`src/rtl/mips_pkg.sv`:
```
// mips_pkg
// Shared definitions for the MIPS32 boot/run controller slice:
//   - default word and register-address widths
//   - loader FSM state encoding
//   - HLT opcode and register-init mode constants
package mips_pkg;

  localparam int DATA_W_DEF = 32;
  localparam int REG_AW_DEF = 5;

  // Primary opcode field (instr[31:26]) of the core's HALT instruction
  localparam logic [5:0] OP_HLT = 6'h3f;

  // reg_init_mode encodings
  localparam logic REG_INIT_ZERO  = 1'b0;
  localparam logic REG_INIT_IDENT = 1'b1;

  typedef enum logic [2:0] {
    ST_IDLE,
    ST_INIT_REGS,
    ST_LOAD,
    ST_RUN,
    ST_DONE,
    ST_TOUT
  } loader_state_e;

endpackage

```
`src/rtl/mips_run_timer.sv`:
```
// mips_run_timer
// Saturating run-phase cycle counter with terminal-count look-ahead.
// Ports:
//   clk1   - clock
//   rst_n  - synchronous active-low reset
//   clr    - synchronous clear (start of a new session)
//   en     - count this cycle (core running)
//   count  - registered cycles counted so far, saturates at MAX_CYCLES
//   last   - this enabled cycle brings count to MAX_CYCLES
module mips_run_timer #(
  parameter int MAX_CYCLES = 4096,
  parameter int CNT_W      = 16
) (
  input  logic             clk1,
  input  logic             rst_n,
  input  logic             clr,
  input  logic             en,
  output logic [CNT_W-1:0] count,
  output logic             last
);

  localparam logic [CNT_W-1:0] MAX_C  = CNT_W'(MAX_CYCLES);
  localparam logic [CNT_W-1:0] MAX_M1 = CNT_W'(MAX_CYCLES - 1);

  // Look-ahead so the controller can leave RUN on the same edge that
  // the count lands on MAX_CYCLES.
  assign last = en && (count >= MAX_M1);

  // Counter holds at MAX_CYCLES instead of wrapping.
  always_ff @(posedge clk1) begin
    if (!rst_n) begin
      count <= '0;
    end else if (clr) begin
      count <= '0;
    end else if (en && (count < MAX_C)) begin
      count <= count + 1'b1;
    end
  end

endmodule

```
`src/rtl/mips_prog_loader.sv`:
```
// mips_prog_loader
// Boot/run controller for the pipelined MIPS32 core. On start it clears or
// identity-initialises the register file, streams a program into
// instruction memory over a valid/ready handshake, releases the core and
// watches for HALT or a run-phase timeout.
// Ports:
//   clk1, rst_n                      - clock, synchronous active-low reset
//   start, reg_init_mode             - session start pulse, register init mode
//   prog_valid/ready/data/last       - program word stream
//   mem_we/addr/wdata                - instruction memory write port
//   reg_we/addr/wdata                - register file write port
//   cpu_run, cpu_halted              - core release / core HALTED flag
//   busy, done, timeout, overflow    - session status (done/timeout/overflow sticky)
//   prog_len, cycle_count            - words loaded, run cycles elapsed
module mips_prog_loader
  import mips_pkg::*;
#(
  parameter int DATA_W     = DATA_W_DEF,
  parameter int ADDR_W     = 10,
  parameter int PROG_DEPTH = 1024,
  parameter int NUM_REGS   = 32,
  parameter int REG_AW     = REG_AW_DEF,
  parameter int MAX_CYCLES = 4096,
  parameter int CNT_W      = 16
) (
  input  logic              clk1,
  input  logic              rst_n,
  input  logic              start,
  input  logic              reg_init_mode,
  input  logic              prog_valid,
  output logic              prog_ready,
  input  logic [DATA_W-1:0] prog_data,
  input  logic              prog_last,
  output logic              mem_we,
  output logic [ADDR_W-1:0] mem_addr,
  output logic [DATA_W-1:0] mem_wdata,
  output logic              reg_we,
  output logic [REG_AW-1:0] reg_addr,
  output logic [DATA_W-1:0] reg_wdata,
  output logic              cpu_run,
  input  logic              cpu_halted,
  output logic              busy,
  output logic              done,
  output logic              timeout,
  output logic              overflow,
  output logic [ADDR_W:0]   prog_len,
  output logic [CNT_W-1:0]  cycle_count
);

  localparam logic [REG_AW-1:0] REG_LAST = REG_AW'(NUM_REGS - 1);
  localparam logic [ADDR_W:0]   LEN_LAST = (ADDR_W + 1)'(PROG_DEPTH - 1);

  loader_state_e     state;
  logic              mode_q;
  logic              accept;
  logic              idle_like;
  logic              run_clr;
  logic              run_en;
  logic              run_last;
  logic [REG_AW-1:0] reg_next;

  assign idle_like = (state == ST_IDLE) || (state == ST_DONE) || (state == ST_TOUT);
  assign run_clr   = idle_like && start;
  assign run_en    = (state == ST_RUN);
  assign reg_next  = reg_addr + 1'b1;

  // Handshake and memory write port are combinational so a word is written
  // in the cycle it is accepted. Gating with rst_n keeps a reset cycle from
  // ever producing a memory write.
  assign prog_ready = rst_n && (state == ST_LOAD);
  assign accept     = prog_ready && prog_valid;
  assign mem_we     = accept;
  assign mem_addr   = prog_len[ADDR_W-1:0];
  assign mem_wdata  = accept ? prog_data : '0;

  mips_run_timer #(
    .MAX_CYCLES(MAX_CYCLES),
    .CNT_W     (CNT_W)
  ) u_run_timer (
    .clk1 (clk1),
    .rst_n(rst_n),
    .clr  (run_clr),
    .en   (run_en),
    .count(cycle_count),
    .last (run_last)
  );

  // Session FSM with registered outputs. The register write port is
  // registered: reg 0 is presented on the cycle after start, so reg_we is
  // high exactly while the FSM sits in INIT_REGS.
  always_ff @(posedge clk1) begin
    if (!rst_n) begin
      state     <= ST_IDLE;
      mode_q    <= REG_INIT_ZERO;
      busy      <= 1'b0;
      done      <= 1'b0;
      timeout   <= 1'b0;
      overflow  <= 1'b0;
      prog_len  <= '0;
      reg_we    <= 1'b0;
      reg_addr  <= '0;
      reg_wdata <= '0;
      cpu_run   <= 1'b0;
    end else begin
      case (state)
        ST_IDLE, ST_DONE, ST_TOUT: begin
          if (start) begin
            state     <= ST_INIT_REGS;
            mode_q    <= reg_init_mode;
            busy      <= 1'b1;
            done      <= 1'b0;
            timeout   <= 1'b0;
            overflow  <= 1'b0;
            prog_len  <= '0;
            reg_we    <= 1'b1;
            reg_addr  <= '0;
            reg_wdata <= '0;
          end
        end
        ST_INIT_REGS: begin
          if (reg_addr == REG_LAST) begin
            state     <= ST_LOAD;
            reg_we    <= 1'b0;
            reg_addr  <= '0;
            reg_wdata <= '0;
          end else begin
            reg_addr  <= reg_next;
            reg_wdata <= (mode_q == REG_INIT_IDENT) ? DATA_W'(reg_next) : '0;
          end
        end
        ST_LOAD: begin
          if (accept) begin
            prog_len <= prog_len + 1'b1;
            // A final word that also fills the memory is a clean finish.
            if (prog_last) begin
              state   <= ST_RUN;
              cpu_run <= 1'b1;
            end else if (prog_len == LEN_LAST) begin
              state    <= ST_RUN;
              cpu_run  <= 1'b1;
              overflow <= 1'b1;
            end
          end
        end
        ST_RUN: begin
          // Halt takes priority over a timeout landing on the same cycle.
          if (cpu_halted) begin
            state   <= ST_DONE;
            done    <= 1'b1;
            busy    <= 1'b0;
            cpu_run <= 1'b0;
          end else if (run_last) begin
            state   <= ST_TOUT;
            timeout <= 1'b1;
            busy    <= 1'b0;
            cpu_run <= 1'b0;
          end
        end
        default: begin
          state <= ST_IDLE;
        end
      endcase
    end
  end

endmodule

```
`config.mk`:
```
export PLATFORM = ihp-sg13g2
export DESIGN_NAME = mips_prog_loader
export DESIGN_NICKNAME = d
export VERILOG_FILES = /design/src/rtl/mips_pkg.sv /design/src/rtl/mips_run_timer.sv /design/src/rtl/mips_prog_loader.sv
export SDC_FILE = /design/constraint.sdc
export NUM_CORES = 1
export LEC_CHECK = 0
export BUFFER_PORTS_ARGS = -buffer_cell sg13g2_buf_4
export CAP_MARGIN = 0
export CORE_MARGIN = 20
export CORE_UTILIZATION = 52
export DETAILED_ROUTE_END_ITERATION = 16
export PLACE_DENSITY = 0.87
export RECOVER_POWER = 50
export SLEW_MARGIN = 20
export SYNTH_ARGS = -nofsm -noshare
export SYNTH_HDL_FRONTEND = slang
export SYNTH_HIERARCHICAL = 1
export SYNTH_SLANG_ARGS = --single-unit
```
`constraint.sdc`:
```
create_clock -name clk1 -period 4 [get_ports clk1]
set_clock_uncertainty 0.15 [all_clocks]
set_input_delay 0.2 -clock clk1 [delete_from_list [all_inputs] [get_ports clk1]]
set_output_delay 0.2 -clock clk1 [all_outputs]
set_load 0.01 [all_outputs]
```
==> results, run 1 <==
- In this run the number of H-tree levels came out at 3.
- Dividing the detail-routed wire length by the instance count gives 24.9 um.
- The placed instances occupy a cell area of 0.00725 mm2.
- The XOR/XNOR share of the synthesized area is 0.0111.
- The length of routed Metal3 wiring is 6.30 mm.
- After detailed routing, the number of vias per cell comes to 5.19.
- Counting every instance in the synthesized netlist gives 355.
- The complex-gate fraction of the synthesized area is 0.0955.
- The largest area contributor in the netlist is sg13g2_dfrbpq_1.
- Setup violations remaining at the end of the flow were counted as 0.
- The most frequent standard cell in the layout excluding fill and tap cells is sg13g2_buf_4.
- The worst ir drop on vdd is 1.42 mV.
- The period utilization is 0.520.
- The critical path is of the input port to output pin type.
- The number of nets still failing antenna checks after routing is 0.
- Setup repair after global routing left no endpoint under its margin.
- The total iterations of the first detailed-routing run is 4.
- The portion of synthesized area spent on multiplexers is 0.0487.
- The final sum of negative setup slack is 0 ns.
- In this run the post-CTS setup repair buffer count came out at 0.
- The via count of the first global-routing pass is 2,786.
- For this design the static power due to leakage is 0.178 uW.
- The total power per unit cell area is 130 mW/mm2.
- The critical path goes through dlygate4sd3_1 -> buf_1 -> nand2_1 -> nor3_1 -> buf_1 -> buf_1 -> and2_1 -> buf_4.
- The aggregate global-route resource usage is 0.0887.
- The CTS sink count is 47.
- The max-fanout violation count is 0.
- In this run the count of I/O pins placed on the die edge is 153.
- The net count of the finished layout is 570.
- The tool flagged a number of max-cap violations equal to 0.
- The cell type with the highest occurrence count on the critical path is sg13g2_buf_1.
- The clock-pin transition on the worst setup and hold timing paths is 0.04 ns.
- The filler cells instantiated in the layout total 460.
- The total area of multi-input combinational cells is 0.00239 mm2.
- The final wirelength is 13.2 mm.
- Of the total power, the clock network draws 0.197.
- Of the total synthesized cell area, the portion taken by AND, OR, NAND and NOR gates is 0.303.
- The post-synthesis instance area is 0.00522 mm2.
- In this run, synthesis produced a sequential element count of 47.
- The TritonCTS clock tree is built.
- The number of pins exceeding their max-slew limit in the final report was 0.
- The floorplan step defined a die boundary enclosing 0.0197 mm2.
- The part of the total power dissipated in sequential elements is 0.693.
- The delay contributed by the slowest stage of the critical path is 0.36 ns.
- Measured along the x axis, the die boundary spans 140 um.
- The floorplan has 25 rows.
- The clock root buffer is sg13g2_buf_4.
- In this run the power spent charging and discharging nets is 167 uW.
- The top cell family by delay on the critical path is buffers and inverters.
- The iteration-0 DRC count of the detailed router is 178.
- Of the post-synthesis cell area, the dominant cell type holds 0.441.
- Of the total power, the share spent switching nets is 0.178.
- The first global-routing pass estimated 19.2 mm of wire.
- The worst setup path is captured at an output pin.
- Together, buffers and inverters on the worst path number 5.
- The count of final hold-check violations is 0.
- The count of warnings emitted by yosys is 4.
- The largest net degree at the start of global routing is 9.
- At the pin with the least slew margin, the transition time is 0.401 ns.
- The number of resized instances in the post-cts repair step is 0.
- The area inside the core boundary is 0.00943 mm2.
- The final estimated routing congestion in global placement is 0.635.
- The wire length the detailed router placed on Metal2 is 6.53 mm.
- The global route total overflow is 0.
- The number of hold buffers added after CTS was 2.
- The floorplan die height is 140 um.
- With fillers left out, the area of the finished cells amounts to 0.00720 mm2.
- In this run, distinct cell masters in the synthesized netlist total 34.
- Of the total power, combinational logic draws 0.110.
- The slowest stage of the critical path belongs to the cell sg13g2_dlygate4sd3_1.
- STA classifies the critical path startpoint as an input port.
- Dividing the synthesized area by the synthesized cell count gives 14.7 um2.
- After detailed routing, the number of remaining DRC violations is 0.
- Input and output buffers added on the ports amount to 125.
- The maximum clock insertion buffer count is 2.
- In the final layout, the share of cells above drive strength 1 is 0.155.
- The relative slew slack is 0.840.
- The total number of tap cells is 0.
- The setup check on the worst reg-to-reg path leaves a slack of 2.31 ns.
- After synthesis, the largest family of logic cells by area is simple AND/OR/NAND/NOR gates.
- The run finished with clean final reports.
- The fraction of the yosys area taken by sequential cells is 0.441.
- The final period demand of the worst path is 2.08 ns.
- Detailed placement ended at an HPWL of 11.3 mm.
- Detailed routing placed a total of 362 um of wire on Metal4.
- The detailed-route via count is 2,750.
- The antenna cell count is 0.
- The layout overhead on the synthesized area is 38.0%.
- The latest clock arrival within the worst-skew pair is 0.23 ns.
- Timing would allow up to 481 MHz.
- The initial antenna violation count was 0.
- Summing all flip-flop and latch instances after layout gives 0.00230 mm2.
- For the worst setup path, the data arrival time is 1.73 ns.
- Sorting the synthesized cells by area gives the leading types as sg13g2_dfrbpq_1 (44%), sg13g2_and2_1 (9.2%), sg13g2_buf_1 (6.5%), sg13g2_nor2_1 (5.3%), sg13g2_mux2_1 (4.9%).
- For the worst setup path, the data required time is 3.65 ns.
- The initial standard-cell utilization of the core is 0.553.
- The TritonCTS buffer count is 9.
- Along the worst path, the maximum fanout reaches 8.
- The internal power is 769 uW.
- In this run the worst hold path is classified as input port to flop.
- The library cells used most frequently in the layout, excluding fill and tap cells, are sg13g2_buf_4 (80), sg13g2_and2_1 (53), sg13g2_buf_1 (48), sg13g2_dfrbpq_1 (47), sg13g2_tiehi (47).
==> power by group through the flow <==
stage	combinational [uW]	sequential [uW]	clock, uW
2_1_floorplan	62.4	658	0
3_3_place_gp	100	657	0
3_5_place_dp	102	657	0
4_1_cts	104	648	188
5_1_grt	114	648	200
6_report	103	648	184
==> worst register-to-register path, delay by kind of cell, from the launching register on <==
kind	cells	stage delay, ns
AOI/OAI and AO/OA	3	0.36
buffers and inverters	3	0.41
DFF	1	0.18
and+or+nand+nor	4	0.48
==> path summary, 6_finish.rpt <==
path                      endpoint  depth (start not counted)                  start
max                  mem_wdata[21]                          8                  rst_n
min              done$_SDFFE_PN0P_                          3             cpu_halted
max reg2reg  state[2]$_SDFFE_PN0P_                         10  state[0]$_SDFFE_PN0P_
min reg2reg   timeout$_SDFFE_PN0P_                          2   timeout$_SDFFE_PN0P_
==> area by class of cell <==
class | instances | share of cell area
clock buffer | 9 | 0.0181
clock inverter | 1 | 0.000755
inverter | 12 | 0.00907
multi-input combinational | 241 | 0.332
sequential | 47 | 0.320
tie | 74 | 0.0745
timing repair buffer | 146 | 0.246
==> synthesized netlist by cell type <==
cell type        number
sg13g2_a21oi_1       21
sg13g2_a22oi_1        7
sg13g2_and4_1         6
sg13g2_nand2b_2       1
sg13g2_xnor2_1        2
sg13g2_nor2b_1        6
sg13g2_buf_8          3
sg13g2_nor3_1         5
sg13g2_a21oi_2        1
sg13g2_nor2_1        38
sg13g2_a21o_1         2
sg13g2_nand4_1       10
sg13g2_dfrbpq_1      47
sg13g2_or3_1          2
sg13g2_xor2_1         2
sg13g2_buf_2          1
sg13g2_mux2_1        14
sg13g2_or2_1          1
sg13g2_o21ai_1       18
sg13g2_tiehi          2
sg13g2_nand3b_1       6
sg13g2_buf_1         47
sg13g2_inv_1         12
sg13g2_or4_1          3
sg13g2_and3_1         1
sg13g2_nand3_1       12
sg13g2_tielo          1
sg13g2_a221oi_1       2
sg13g2_nand2b_1       3
sg13g2_nand2_1       19
sg13g2_and2_1        53
sg13g2_nor4_1         5
sg13g2_nor4_2         1
sg13g2_buf_4          1
==> sequential cells by signal (all words and copies together), names as in the netlist <==
signal,cells
reg_we,1
reg_addr,5
reg_wdata,5
done,1
overflow,1
u_run_timer/count,16
cpu_run,1
prog_len,11
state,3
timeout,1
busy,1
mode_q,1
==> metal layers <==
layer / share of wire / track usage
Metal5: 0 / 0
Metal4: 0.027 / 0
Metal3: 0.48 / 0.145
Metal2: 0.50 / 0.218
==> cell families (layout without fill, tap and decap cells) <==
logic type,count (synthesis),in the layout
buffers and inverters,64,168
AND/OR/NAND/NOR,172,172
AO/OA/AOI/OAI,51,51
flip-flops,47,47
multiplexers,14,14
other,3,74
XOR/XNOR,4,4
==> stage by stage <==
stage / hold WS [ns] / cells / worst slack, ns / utilization / total power (uW)
after floorplan: 0.137 / 426 / 2.43 / - / 720
after global routing: 0.0148 / 530 / 1.76 / 0.764 / 962
after CTS: 0.0131 / 530 / 1.94 / 0.787 / 940
after detailed placement: 0.127 / 518 / 2.31 / 0.769 / 759
after global placement: 0.128 / 518 / 2.38 / 0.769 / 757
final: 0.0194 / 530 / 1.92 / 0.764 / 935
Power figures use the tool's default switching activity.
==> run 2: changes to the inputs <==
- CORE_UTILIZATION: 52 -> 44
- PLACE_DENSITY: 0.87 -> 0.78
- clock period: 4 -> 1.8 ns (I/O delays scaled with it)
==> results, run 2 (synthesis gave the netlist of run 1 again) <==
- The most frequent standard cell in the layout excluding fill and tap cells is sg13g2_buf_4.
- The top cell types in the final layout, fill and taps aside, are sg13g2_buf_4 (79), sg13g2_and2_1 (53), sg13g2_dfrbpq_1 (47), sg13g2_tiehi (47), sg13g2_buf_1 (46).
- The first-pass GRT wire length is 19.8 mm.
- The worst register-to-register path has a depth of 9.
- The worst ir drop on vdd is 3.74 mV.
- Global routing finished with a remaining overflow of 0.
- The final sum of negative setup slack is 0 ns.
- Clock-pin slew was measured on the worst setup and hold paths at 0.05 ns.
- The post-route DRC violation count is 0.
- The total power after layout is 2100 uW.
- In this run the remaining antenna-violating nets after routing total 0.
- The total iterations of the first detailed-routing run is 4.
- At the pin with the least slew margin, the transition time is 0.351 ns.
- The leakage power of the design is 0.293 uW.
- For this block, the routed nets add up to 13.5 mm of wire.
- The reported max-cap violation count is 0.
- The initial antenna violation count is 0.
- The setup slack of the most critical reg-to-reg path is 0.18 ns.
- The max-fanout violation count came to 0.
- The instance count along the most critical hold path is 5.
- Post-CTS timing repair inserted 0 buffers for setup.
- Row generation in the floorplan step produced 28 rows.
- The largest registers in the layout are u_run_timer/count (16), prog_len (11).
- The detailed-route via count is 2,791.
- In the finished design, the share of the clock period the worst path needs comes to 0.910.
- After the first detailed-routing iteration, the DRC count stood at 126.
- In this run the count of I/O pins placed on the die edge is 153.
- The ratio of routed vias to standard cells is 5.19.
- The launch point of the worst reg-to-reg path is state[2]$_SDFFE_PN0P_.
- For this configuration, the core starts out at a cell density of 0.455.
- 0 antenna diodes ended up in the layout.
- The run finished with clean final reports.
- The final estimated routing congestion in global placement is 0.559.
- Buffers placed on the I/O ports in this run total 125.
- The tightest min-delay check is of the input port to flop type.
- In this run the deepest clock path goes through 2 buffers.
- The core region is 0.0115 mm2.
- The x dimension of the die is 149 um.
- In this run the most critical hold path is launched from prog_valid.
- The tree built by TritonCTS fans out to 47 sinks.
- Power spread over the standard cell area amounts to 285 mW/mm2.
- STA puts the critical path data arrival time at 1.40 ns.
- Setup repair after global routing left no endpoint under its margin.
- The peak fanout along the critical path is 8.
- Summed over all nets, the half-perimeter wirelength after detailed placement is 11.3 mm.
- The TritonCTS clock tree is built.
- The TritonCTS buffer count is 9.
- STA classifies the critical path endpoint as an output pin.
- The final period demand of the worst path is 1.64 ns.
- The level count of the clock H-tree is 3.
- The count of final hold-check violations came to 0.
- The via count of the first global-routing pass is 2,863.
- The category of the worst setup path launch point is an input port.
- The net count of the finished layout is 578.
- The capture endpoint of the worst hold path is prog_len[0]$_SDFFE_PN0P_.
- For the worst-skew pair, the clock arrives at the later sink with an insertion delay of 0.23 ns.
- The die area is 0.0222 mm2.
- The floorplan die height is 149 um.
- The endpoint identified for the worst register-to-register timing path is state[0]$_SDFFE_PN0P_.
- The detailed-route wire length per cell is 25.0 um.
- The worst path required time is 1.56 ns.
- Based on the critical path, the design can be clocked at up to 611 MHz.
- The path type of the worst setup path is input port to output pin.
- The layout overhead on the synthesized area is 40.9%.
- The largest net degree at the start of global routing is 9.
- The clock root buffer is sg13g2_buf_4.
- The worst pin sits at a relative slew slack of 0.860.
- The register with the most flip-flops in the layout has 16 of them.
- The total number of tap cells is 0.
- The number of pins exceeding their max-slew limit in the final report is 0.
- Setup violations remaining at the end of the flow were counted as 0.
- The aggregate global-route resource usage is 0.0803.
- The register with the most flip-flops in the final layout is u_run_timer/count.
- In the final layout, the share of cells above drive strength 1 is 0.158.
-- run 2: how the worst max path moves through the flow --
stage	from	endpoint	slack, ns	cells after the start
3_3_place_gp	state[2]$_SDFFE_PN0P_	state[2]$_SDFFE_PN0P_	0.26	9
2_1_floorplan	state[0]$_SDFFE_PN0P_	state[2]$_SDFFE_PN0P_	0.23	11
6_report	rst_n	mem_wdata[21]	0.16	8
3_5_place_dp	state[2]$_SDFFE_PN0P_	state[0]$_SDFFE_PN0P_	0.18	9
5_1_grt	rst_n	mem_wdata[7]	0.03	8
4_1_cts	state[2]$_SDFFE_PN0P_	mem_wdata[27]	0.08	6
-- run 2: per-stage QoR --
step	worst slack (ns)	hold WS, ns	cell area (um2)	util	instances
global placement	0.256	0.114	7280	0.634	521
CTS	0.0833	0.0336	7530	0.655	538
global route	0.0287	0.0322	7350	0.640	538
detailed placement	0.177	0.120	7280	0.634	521
finish	0.162	0.0167	7350	0.640	538
floorplan	0.231	0.0458	5740	-	426
-- run 2: metal layers --
metal,track usage,vias to the layer above,wire [um]
Metal1,-,1496,-
Metal2,0.196,1236,6670
Metal3,0.132,59,6540
Metal4,0.00106,0,251
Metal5,0,-,0
-- run 2: worst max-delay path, stage by stage --
cell and delay (ns):
sg13g2_dlygate4sd3_1 0.34, sg13g2_buf_1 0.13, sg13g2_nand2_1 0.13, sg13g2_nor3_2 0.16
sg13g2_buf_2 0.16, sg13g2_buf_1 0.16, sg13g2_and2_1 0.13, sg13g2_buf_4 0.09
-- run 2: what timing repair did --
action,CTS,global route
hold endpoints to repair,8,0
endpoints found under the setup margin,0,21
hold buffers,7,0
resized for setup,0,2
-- run 2: area by class of cell --
type	instances	area, um2
clock buffer	9	131
clock inverter	1	5.44
fill	631	4130
inverter	12	67.1
multi-input combinational	241	2400
sequential	47	2300
tie	74	537
timing repair buffer	154	1910
-- run 2: report_power, final --
| group | internal, uW | switching, uW | total, uW |
|---|---|---|---|
| Sequential | 1430 | 11.3 | 1440 |
| Combinational | 99.7 | 139 | 239 |
| Clock | 186 | 231 | 417 |
| Total | 1720 | 381 | 2100 |
